**config.mk**
```make
export PLATFORM = asap7
export DESIGN_NAME = sentinel_wb_arbiter
export DESIGN_NICKNAME = d
export VERILOG_FILES = /design/src/rtl/sentinel_wb_arbiter.sv
export SDC_FILE = /design/constraint.sdc
export NUM_CORES = 1
export LEC_CHECK = 0
export ABC_CLOCK_PERIOD_IN_PS = 230
export BUFFER_PORTS_ARGS = -buffer_cell BUFx2_ASAP7_75t_R
export CORE_AREA = 1 1 9.8 10
export CORNER = TC
export DETAILED_ROUTE_END_ITERATION = 10
export DIE_AREA = 0 0 10.8 11
export PLACE_DENSITY = 0.82
export SETUP_SLACK_MARGIN = 50.0
export SYNTH_ARGS = -nofsm -noshare
export SYNTH_HDL_FRONTEND = slang
export SYNTH_SLANG_ARGS = --single-unit
```
**constraint.sdc**
```tcl
# times in ps, capacitances in fF
create_clock -name clk -period 230 [get_ports clk]
set_input_delay 11.5 -clock clk [delete_from_list [all_inputs] [get_ports clk]]
set_output_delay 11.5 -clock clk [all_outputs]
set_load 3 [all_outputs]
```
**src/rtl/sentinel_wb_arbiter.sv**
```systemverilog
// sentinel_wb_arbiter: two-master round-robin Wishbone classic arbiter; optional watchdog via SENTINEL_WB_ARB_WATCHDOG_EN
module sentinel_wb_arbiter #(
    parameter int TIMEOUT = 7
) (
    input  logic        clk,
    input  logic        rst,
    input  logic        m0__cyc,
    input  logic        m0__stb,
    input  logic        m0__we,
    input  logic [29:0] m0__adr,
    input  logic [3:0]  m0__sel,
    input  logic [31:0] m0__dat_w,
    output logic        m0__ack,
    output logic [31:0] m0__dat_r,
    input  logic        m1__cyc,
    input  logic        m1__stb,
    input  logic        m1__we,
    input  logic [29:0] m1__adr,
    input  logic [3:0]  m1__sel,
    input  logic [31:0] m1__dat_w,
    output logic        m1__ack,
    output logic [31:0] m1__dat_r,
    output logic        s__cyc,
    output logic        s__stb,
    output logic        s__we,
    output logic [29:0] s__adr,
    output logic [3:0]  s__sel,
    output logic [31:0] s__dat_w,
    input  logic        s__ack,
    input  logic [31:0] s__dat_r,
    output logic [1:0]  grant,
    output logic        timeout
);
    typedef enum logic [1:0] {IDLE, OWN0, OWN1} state_t;
    state_t state, state_n;
    logic last, last_n;
    logic own0, own1, mstb, fire;
    if (TIMEOUT < 2 || TIMEOUT > 255) begin : g_bad_timeout
        $error("TIMEOUT out of range 2..255");
    end
    assign own0 = state == OWN0;
    assign own1 = state == OWN1;
    assign mstb = own0 ? m0__stb : own1 ? m1__stb : 1'b0;
`ifdef SENTINEL_WB_ARB_WATCHDOG_EN
    logic [7:0] cnt;
    logic mcyc;
    assign mcyc = own0 ? m0__cyc : own1 ? m1__cyc : 1'b0;
    assign fire = mstb && !s__ack && cnt == 8'(TIMEOUT);
    assign timeout = fire;
    // count stalled strobe cycles of the current owner; any ack, idle strobe, release or firing clears it
    always_ff @(posedge clk or posedge rst) begin
        if (rst) cnt <= '0;
        else cnt <= (mcyc && mstb && !s__ack && !fire) ? cnt + 8'd1 : '0;
    end
`else
    assign fire = 1'b0;
    assign timeout = 1'b0;
`endif
    // ownership and round-robin history registers
    always_ff @(posedge clk or posedge rst) begin
        if (rst) begin
            state <= IDLE;
            last <= 1'b1;
        end else begin
            state <= state_n;
            last <= last_n;
        end
    end
    // arbitration: a tie goes to the master that did not own the bus last; release always passes through IDLE
    always_comb begin
        state_n = state;
        last_n = last;
        case (state)
            IDLE: state_n = (m0__cyc && m1__cyc) ? (last ? OWN0 : OWN1) :
                            m0__cyc ? OWN0 : m1__cyc ? OWN1 : IDLE;
            OWN0: if (!m0__cyc) begin
                state_n = IDLE;
                last_n = 1'b0;
            end
            OWN1: if (!m1__cyc) begin
                state_n = IDLE;
                last_n = 1'b1;
            end
            default: state_n = IDLE;
        endcase
    end
    // combinational request mux to the slave and response steering back to the owner
    always_comb begin
        grant = {own1, own0};
        s__cyc = own0 ? m0__cyc : own1 ? m1__cyc : 1'b0;
        s__stb = mstb && !fire;
        s__we = own0 ? m0__we : own1 ? m1__we : 1'b0;
        s__adr = own0 ? m0__adr : own1 ? m1__adr : '0;
        s__sel = own0 ? m0__sel : own1 ? m1__sel : '0;
        s__dat_w = own0 ? m0__dat_w : own1 ? m1__dat_w : '0;
        m0__ack = own0 && (s__ack || fire);
        m1__ack = own1 && (s__ack || fire);
        m0__dat_r = rst ? '0 : (own0 && fire) ? '1 : s__dat_r;
        m1__dat_r = rst ? '0 : (own1 && fire) ? '1 : s__dat_r;
    end
endmodule

```
==> results of run 1 <==
## worst max-delay path: cells and delay by family, from the launching register on
kind                   cells  cell delay (ps)
and+or+nand+nor            1               33
AOI/OAI and AO/OA          1               22
buffers and inverters      3               65
DFF                        1               69
## power by group
group / switching [mW] / internal [mW] / total (mW)
combinational: 0.178 / 0.236 / 0.414
clock: 0.00716 / 0.0173 / 0.0244
sequential: 0.00328 / 0.0162 / 0.0195
## kinds of logic after synthesis
group           count (synthesis)  synth area share
compound gates                 73             0.527
buf+inv                        56             0.225
flops                           3            0.0582
other cells                     2           0.00448
simple gates                   40             0.185
## metal layers
metal,vias to the layer above,GRT usage,part of all wire
M2,1458,0.197,0.27
M6,0,0,0
M1,1175,-,-
M3,388,0.200,0.41
M7,-,0,0
M5,0,0.0616,0.10
M4,155,0.0879,0.22
## Yosys cell counts, types with 2 or more instances
master,number,area [um2]
AND2x2,32,2.80
AND2x4,2,0.292
AND3x1,4,0.350
AO21x1,2,0.175
AO22x1,9,1.18
AO22x2,59,8.60
BUFx12f,2,0.525
BUFx2,48,3.50
BUFx3,2,0.175
DFFASRHQNx1,3,1.14
INVx1,2,0.0875
INVx2,2,0.117
## through the flow
stage                     utilization  worst slack [ps]  instances  hold slack (ps)  power [mW]
after CTS                       0.591             -7.51        522             6.95       0.451
after global placement          0.530              19.9        511             43.0       0.351
after global routing            0.599             -14.7        525             10.2       0.473
after floorplan                     -              33.7        176             20.6       0.223
final                           0.599             -8.01        525             8.89       0.458
after detailed placement        0.530              12.5        511             43.6       0.355
## placed cells by master (no fill, tap or decap), types with 3 or more instances in the layout
cell,n
AND2x2,32
AND3x1,4
AO22x1,3
AO22x2,65
BUFx12f,5
BUFx2,267
BUFx3,14
BUFx6f,48
DFFASRHQNx1,3
TIEHIx1,3
## area by class of cell
| class | instances | area share |
|---|---|---|
| clock buffers | 4 | 0.00625 |
| well taps | 66 | 0.0413 |
| flip-flops and latches | 3 | 0.0244 |
| multi-input cells | 113 | 0.302 |
| repair buffers | 331 | 0.618 |
| inverters | 4 | 0.00438 |
| tie cells | 4 | 0.00375 |
## state kept, by name (all words and copies together), names as in the netlist
signal,count
last,1
state,2
## final timing paths
check	from	to	slack, ps	cells past startpoint
worst max-delay path	state[0]$_DFFE_PP0P_	s__dat_w[13]	-8	5
worst min-delay path	rst	state[1]$_DFFE_PP0P_	9	3
worst max register to register	state[1]$_DFFE_PP0P_	state[1]$_DFFE_PP0P_	45	5
worst min register to register	last$_DFFE_PP1P_	last$_DFFE_PP1P_	80	2
max in group asynchronous	rst	last$_DFFE_PP1P_	180	3
min in group clk	m1__cyc	last$_DFFE_PP1P_	12	3
## what timing repair did
item                       in CTS  in global routing
setup buffers                   6                  3
pin swaps                       0                  2
setup endpoints to repair      73                 74
gates resized for setup       102                  8
cloned                          1                  0
==> metrics.md, run 1 <==
| Metric | Value |
|---|---|
| Final WL | 1.17 mm |
| Vias per cell | 6.05 |
| Die ar. | approximately 120 um2 |
| Post-layout nets | 633 |
| Crit path DAT | 227 ps |
| Die height | 11 um |
| Ant. Diodes | 0 |
| Num rows | 33 |
| Pre-antenna DRT Iters | 3 |
| Slew Limit Fails | 0 |
| Worst-path cell chain | INVx2, AND2x6, BUFx3, AO22x2, BUFx2 |
| Top FF cell, synth | DFFASRHQNx1 |
| PwrDens | 9810 nW/um2 |
| First-pass GRT wire length | around 1.7 mm |
| RePlAce Congestion | around 0.65 |
| Worst Tran Pin Value | 71.2 ps |
| WS Path Type | register to output port |
| Fin crit share | 1.03 |
| Cts bufs inserted | 3 |
| Clock insertion delay at the later pin of the skew report | 33 ps |
| Tmin final | ~240 ps |
| Mapped Area | about 20 um2 |
| DRC | 0 |
| Share of cells above drive strength 1 | 0.959 |
| Synthesized area per cell | 0.112 um2 |
| Total Neg Setup Slack | -292 ps |
| Fillers | between 300 and 400 |
| Max Freq | 4.20 GHz |
| Final hold vios | 0 |
| Final worst slack | -8.01 ps |
| Hold-fix buffers, CTS | 0 |
| Async S/R FF share, synth | 1.00 |
| DRT antenna net count | 0 |
| Multi-input gate area | ~14 um2 |
| Vias | approximately 3200 |
| Final instance area | approximately 47 um2 |
| Iteration-0 DRC count of the detailed router | 34 |
| Global route overflow | 0 |
| Critical Path RT | 219 ps |
| Violated checks | setup timing |
| Die Wd | 10.8 um |
| RSZ-0062 raised after global routing | true |
| Slowest CP cell | DFFASRHQNx1 |
| H-tree levels | 1 |
| Initial Util | 0.251 |
| Post-Syn Instances | 174 |
| CTS root buf | BUFx2 |
| Wire length on M2 | 316 um |
| Status | complete, but fails checks |
| CP max stage delay | 69 ps |
| Area Overhead vs Synth | 139% |
| Worst-case clock buffer depth | 2 |
| Slew headroom | 0.777 |
| Peak supply drop | 1990 uV |
| Detailed Place HPWL | 1.01 mm |
| GR Util All Layers | 0.110 |
| Min-delay worst type | primary input to asynchronous set/reset pin |
| Routed M3 length | 479 um |
| Max cap viols | 0 |
| CP Max Fanout | 9 |
| Port Buf Inserts | 309 |
| Yosys warns | 1 |
| FF+latch count, synth | 3 |
| Skew final | 1.30 ps |
| Setup crit start kind | register |
| Post-synthesis sequential area ratio | 0.0582 |
| Io pins | 311 |
| Register area | approximately 1.1 um2 |
| TritonCTS clock tree | done |
| Vias in the first global route | 3281 |
| Avg WL per Cell | 2.23 um |
| Clock Sinks | 3 |
| Worst setup EP type | output port |
| M4 WL | about 260 um |
| Synth cell types | 19 |
| Count of final setup violators | 60 |
| Largest net degree at the start of global routing | 36 |
| DP Area | between 40 and 50 um2 |
| Core area | 77.9 um2 |
| P_leak | 50.8 nW |
| Clock-pin slew on the worst setup and hold paths | 9 ps |
Note: power is estimated with default switching activity, not from simulation.
==> inputs of run 2 (changes only) <==
PLACE_DENSITY = 0.88   (was 0.82)
SKIP_LAST_GASP = 1   (was not set)
==> run 2 against run 1 <==
Net effect: the flow still finishes with violations (setup timing); combinational power down 13%; maximum frequency down 0.90%; sequential share of layout area up 0.18 points; via count up 0.16%; critical path type unchanged; highest routed layer unchanged.
==> metrics.md, run 2 (synthesized netlist as in run 1, its figures left out) <==
| Metric | Value |
|---|---|
| Status | complete, but fails checks |
| Violated checks | setup timing |
| Vias | between 3000 and 4000 |
| Area Overhead vs Synth | 122% |
| WS Path Type | register to output port |
| RSZ-0062 raised after global routing | true |
| Total Neg Setup Slack | -483 ps |
| M4 WL | 239 um |
| TritonCTS clock tree | done |
| Routed M3 length | 453 um |
| Slew headroom | 0.735 |
| GR Util All Layers | 0.104 |
| Crit path DAT | 229 ps |
| Most common cell after layout, fill and taps aside | BUFx2 |
| First-pass GRT wire length | around 1.6 mm |
| Peak supply drop | roughly 2000 uV |
| Die height | roughly 11 um |
| Worst setup EP type | output port |
| Pre-antenna DRT Iters | 3 |
| H-tree levels | 1 |
| Ant. Diodes | 0 |
| Cell family with most CP delay | flip-flops |
| Core area | approximately 80 um2 |
| Final WL | 1.14 mm |
| Iteration-0 DRC count of the detailed router | a little over 40 |
| Fillers | 405 |
| Worst-case clock buffer depth | 2 |
| Vias per cell | 6.09 |
| Final worst slack | -10.2 ps |
| Share of cells above drive strength 1 | 0.945 |
| Max FFs per register | 2 |
| CP Max Fanout | 30 |
| Worst path bufs/invs | 3 |
| Setup crit start kind | register |
| Critical Path RT | 219 ps |
| Max Freq | 4.16 GHz |
| Min-delay worst type | primary input to register |
| DRT antenna net count | 0 |
| Largest net degree at the start of global routing | 31 |
| Num rows | 33 |
| Clock insertion delay at the later pin of the skew report | roughly 35 ps |
| Biggest regs | state: 2 flops, last: 1 flops |
| Total Power | roughly 0.4 mW |
| CP max stage delay | 67 ps |
| Io pins | 311 |
| Non-filler instance count after layout | 522 |
| Global route overflow | 0 |
| Die ar. | 119 um2 |
| Biggest register | state |
| Post-layout nets | 630 |
| Most frequent cells in the layout | BUFx2, AO22x2, AND2x2 |
| Tmin final | 240 ps |
| Slowest CP cell | DFFASRHQNx1 |
| Cts bufs inserted | 3 |
| Final hold vios | 0 |
| CTS root buf | BUFx2 |
| Count of final setup violators | 69 |
| Die Wd | 10.8 um |
| Worst-path cell chain | INVx2, AND2x4, BUFx12f, AO22x2, BUFx2 |
| Fin crit share | 1.04 |
| Skew final | 1.91 ps |
| Port Buf Inserts | a little over 300 |
| Detailed Place HPWL | a little over 1 mm |
| P_leak | approximately 43 nW |
| RePlAce Congestion | slightly above 0.6 |
| PwrDens | just over 9000 nW/um2 |
| Wire length on M2 | 300 um |
| Slew Limit Fails | 0 |
| Avg WL per Cell | 2.19 um |
| DP Cell Count | between 500 and 600 |
| Clock Sinks | 3 |
| Max cap viols | 0 |
| Worst Tran Pin Value | ~85 ps |
| Dpl ws | 13.0 ps |
| Clock-pin slew on the worst setup and hold paths | approximately 9.2 ps |
| Initial Util | 0.251 |
| Vias in the first global route | 3175 |
| DRC | 0 |
| Multi-input gate area | 14.0 um2 |
| Register area | 1.14 um2 |
==> run 2: layout make-up <==
class	count	share of cell area
repair buffers	328	0.591
clock buffers	4	0.00671
inverters	4	0.00470
multi-input cells	113	0.323
well taps	66	0.0443
flip-flops and latches	3	0.0262
tie cells	4	0.00403
==> run 2: worst paths after layout <==
kind / from / to / slack, ps / depth (start not counted)
max in group asynchronous: rst / last$_DFFE_PP1P_ / 156 / 3
min reg2reg: last$_DFFE_PP1P_ / last$_DFFE_PP1P_ / 79 / 2
min in group asynchronous: rst / state[1]$_DFFE_PP0P_ / 36 / 3
max: state[0]$_DFFE_PP0P_ / s__adr[27] / -10 / 5
min: m0__cyc / state[0]$_DFFE_PP0P_ / 7 / 3
max reg2reg: state[0]$_DFFE_PP0P_ / last$_DFFE_PP1P_ / 43 / 6
==> run 2: metal layers <==
| layer | global-route usage | up-vias | part of all wire |
|---|---|---|---|
| M6 | 0 | 0 | 0 |
| M3 | 0.183 | 383 | 0.40 |
| M4 | 0.0855 | 175 | 0.21 |
| M2 | 0.175 | 1454 | 0.26 |
| M1 | - | 1169 | - |
| M7 | 0 | - | 0 |
| M5 | 0.0728 | 0 | 0.13 |
==> run 2: report_power, final <==
part / internal (mW) / switching [mW]
Combinational: 0.193 / 0.168
Clock: 0.0173 / 0.00842
Sequential: 0.0162 / 0.00322
==> run 2: tightest hold or removal path, delay by kind of cell <==
family / cells / cell delay (ps)
buffers and inverters: 1 / 19
AND/OR/NAND/NOR: 2 / 21
==> run 2: timing repair <==
action                                  in CTS  in global routing
cloned                                       1                  2
setup buffers                                7                  0
hold buffers                                 0                  0
resized for setup                           17                 11
endpoints found under the hold margin        0                  0
pin swaps                                    1                  1
endpoints found under the setup margin      73                 75
==> run 2: per-stage QoR <==
stage | hold slack, ps | util | cell area, um2
after floorplan | 20.6 | - | 19.7
after global placement | 43.4 | 0.526 | 41.0
after detailed placement | 44.5 | 0.526 | 41.0
after CTS | 7.09 | 0.550 | 42.9
after global routing | 6.30 | 0.557 | 43.4
final | 6.53 | 0.557 | 43.4
==> inputs of run 3 (changes only) <==
HOLD_SLACK_MARGIN = 15.0   (was not set)
REMOVE_ABC_BUFFERS = 1   (was not set)
==> run 3 against run 2 <==
Net effect: the run still ends with setup timing unresolved; sequential share of layout area is essentially flat; worst hold slack better by 18 ps; combinational power shrank 2%; highest routed layer unchanged.
==> metrics.md, run 3 (synthesized netlist as in run 1, its figures left out) <==
| Metric | Value |
|---|---|
| Die height | 11 um |
| Fin crit share | 1.05 |
| Register area | ~1.1 um2 |
| R2r worst-path depth | 6 |
| Worst-path cell chain | INVx2, AND2x4, BUFx6f, AO22x1, BUFx2 |
| Initial Util | 0.251 |
| Most frequent cells in the layout | BUFx2, AO22x2, AND2x2 |
| Dpl ws | 10.8 ps |
| M4 WL | 266 um |
| Max FFs per register | 2 |
| Final hold vios | 0 |
| Vias per cell | 5.91 |
| Critical Path RT | 219 ps |
| Worst Tran Pin Value | 76.6 ps |
| Cts bufs inserted | 3 |
| First-pass GRT wire length | around 1.6 mm |
| Routed M3 length | 418 um |
| Iteration-0 DRC count of the detailed router | 44 |
| Switching part of the total | 0.446 |
| FF-to-FF Start | state[0]$_DFFE_PP0P_ |
| Vias in the first global route | 3253 |
| Violated checks | setup timing |
| Final worst slack | -10.5 ps |
| Core area | 77.9 um2 |
| Clock Sinks | 3 |
| Biggest regs | state: 2 flops, last: 1 flops |
| Num rows | 33 |
| Biggest register | state |
| Post-layout nets | 632 |
| Final WL | between 1 and 1.5 mm |
| TritonCTS clock tree | done |
| Min-delay worst type | primary input to asynchronous set/reset pin |
| WS Path Type | register to output port |
| Clk pwr share | 0.065 |
| Worst setup EP type | output port |
| Tmin final | between 200 and 250 ps |
| CP max stage delay | 70 ps |
| Crit path DAT | 229 ps |
| CP Max Fanout | 14 |
| CP startpoint | state[1]$_DFFE_PP0P_ |
| Max Freq | 4.16 GHz |
| Wire length on M2 | 292 um |
| Most common cell after layout, fill and taps aside | BUFx2 |
| GR Util All Layers | 0.102 |
| Combinational share of power | 0.886 |
| Global route overflow | 0 |
| Die ar. | 119 um2 |
| Register share of total power | 0.049 |
| Clock insertion delay at the later pin of the skew report | between 30 and 40 ps |
| Detailed Place HPWL | 975 um |
| Area Overhead vs Synth | 120% |
| Pre-antenna DRT Iters | 4 |
| Skew final | 1.24 ps |
| Ant. Diodes | 0 |
| Die Wd | 10.8 um |
| Status | complete, but fails checks |
| Peak supply drop | 2020 uV |
| Vias | 3096 |
| Share of cells above drive strength 1 | 0.941 |
| Slew headroom | 0.761 |
| Multi-input gate area | 13.9 um2 |
| Setup crit start kind | register |
| Worst-case clock buffer depth | 2 |
| Total Power | 0.397 mW |
| Clock-pin slew on the worst setup and hold paths | 10 ps |
| Max cap viols | 0 |
| Port Buf Inserts | 309 |
| P_leak | 41.9 nW |
| Largest net degree at the start of global routing | 36 |
| Switching power | 0.177 mW |
| Reg2reg setup slack | just under 40 ps |
| Slew Limit Fails | 0 |
| Avg WL per Cell | 2.08 um |
| Pint | roughly 0.22 mW |
| RePlAce Congestion | 0.663 |
| Fillers | 393 |
| Reg2Reg Capture Point | last$_DFFE_PP1P_ |
| DRT antenna net count | 0 |
| Io pins | 311 |
| Count of final setup violators | 69 |
| Slowest CP cell | DFFASRHQNx1 |
| DRC | 0 |
| H-tree levels | 1 |
| PwrDens | 9210 nW/um2 |
| CTS root buf | BUFx2 |
| RSZ-0062 raised after global routing | true |
run 3: cell types whose count changed in the layout (fill, tap and decap cells not counted):
cell | before | now
AND2x4 | 1 | 2
AND2x6 | 1 | 0
AO21x1 | 1 | 2
AO21x2 | 1 | 0
BUFx12f | 6 | 4
BUFx2 | 308 | 314
BUFx3 | 11 | 9
NAND2x1 | 0 | 1
NAND2x2 | 1 | 0
run 3: cell type report:
cell class / count / share of cell area
Timing Repair Buffer: 330 / 0.590
Inverter: 4 / 0.00474
Tap cell: 66 / 0.0447
Multi-Input combinational cell: 113 / 0.323
Clock buffer: 4 / 0.00677
Sequential cell: 3 / 0.0264
Tie cell: 4 / 0.00406
run 3: critical path: cells and delay by family (launching register included):
kind / cells / cell delay, ps
flip-flops: 1 / 70
AO/OA/AOI/OAI: 1 / 25
AND/OR/NAND/NOR: 1 / 30
buffers and inverters: 3 / 66
run 3: per-stage QoR:
stage,hold WS [ps],TNS (ps),utilization,cell area (um2),instances
after floorplan,20.6,0,-,15.4,124
after global placement,43.3,0,0.527,41.1,509
after global routing,25.9,-1107,0.553,43.1,524
after detailed placement,43.5,0,0.527,41.1,509
after CTS,24.8,-421,0.545,42.5,521
final,24.5,-567,0.553,43.1,524
run 3: power by group through the flow:
stage	clock network (mW)	registers, mW	logic [mW]
3_5_place_dp	0	0.0197	0.332
3_3_place_gp	0	0.0195	0.328
2_1_floorplan	0	0.0203	0.174
6_report	0.0257	0.0195	0.352
5_1_grt	0.0272	0.0199	0.365
4_1_cts	0.0257	0.0195	0.345
run 3: worst max path at each step:
stage                   end  cells after the start
3_5_place_dp   s__dat_w[29]                      5
5_1_grt          s__adr[14]                      5
2_1_floorplan     s__adr[0]                      3
3_3_place_gp      s__adr[7]                      5
4_1_cts        s__dat_w[29]                      5
6_report       s__dat_w[31]                      5
run 3: per-layer routing:
layer,share of wire,vias up,global-route usage
M7,0,-,0
M6,0,0,0
M5,0.10,0,0.0567
M4,0.24,135,0.101
M3,0.38,376,0.178
M2,0.27,1412,0.176
M1,-,1173,-
run 3: timing repair:
action	4_1_cts	5_1_grt
gates cloned	0	1
endpoints found under the hold margin	5	0
resized for setup	8	7
hold buffers	4	0
setup endpoints to repair	73	73
setup buffers	4	2
pin swaps	0	0
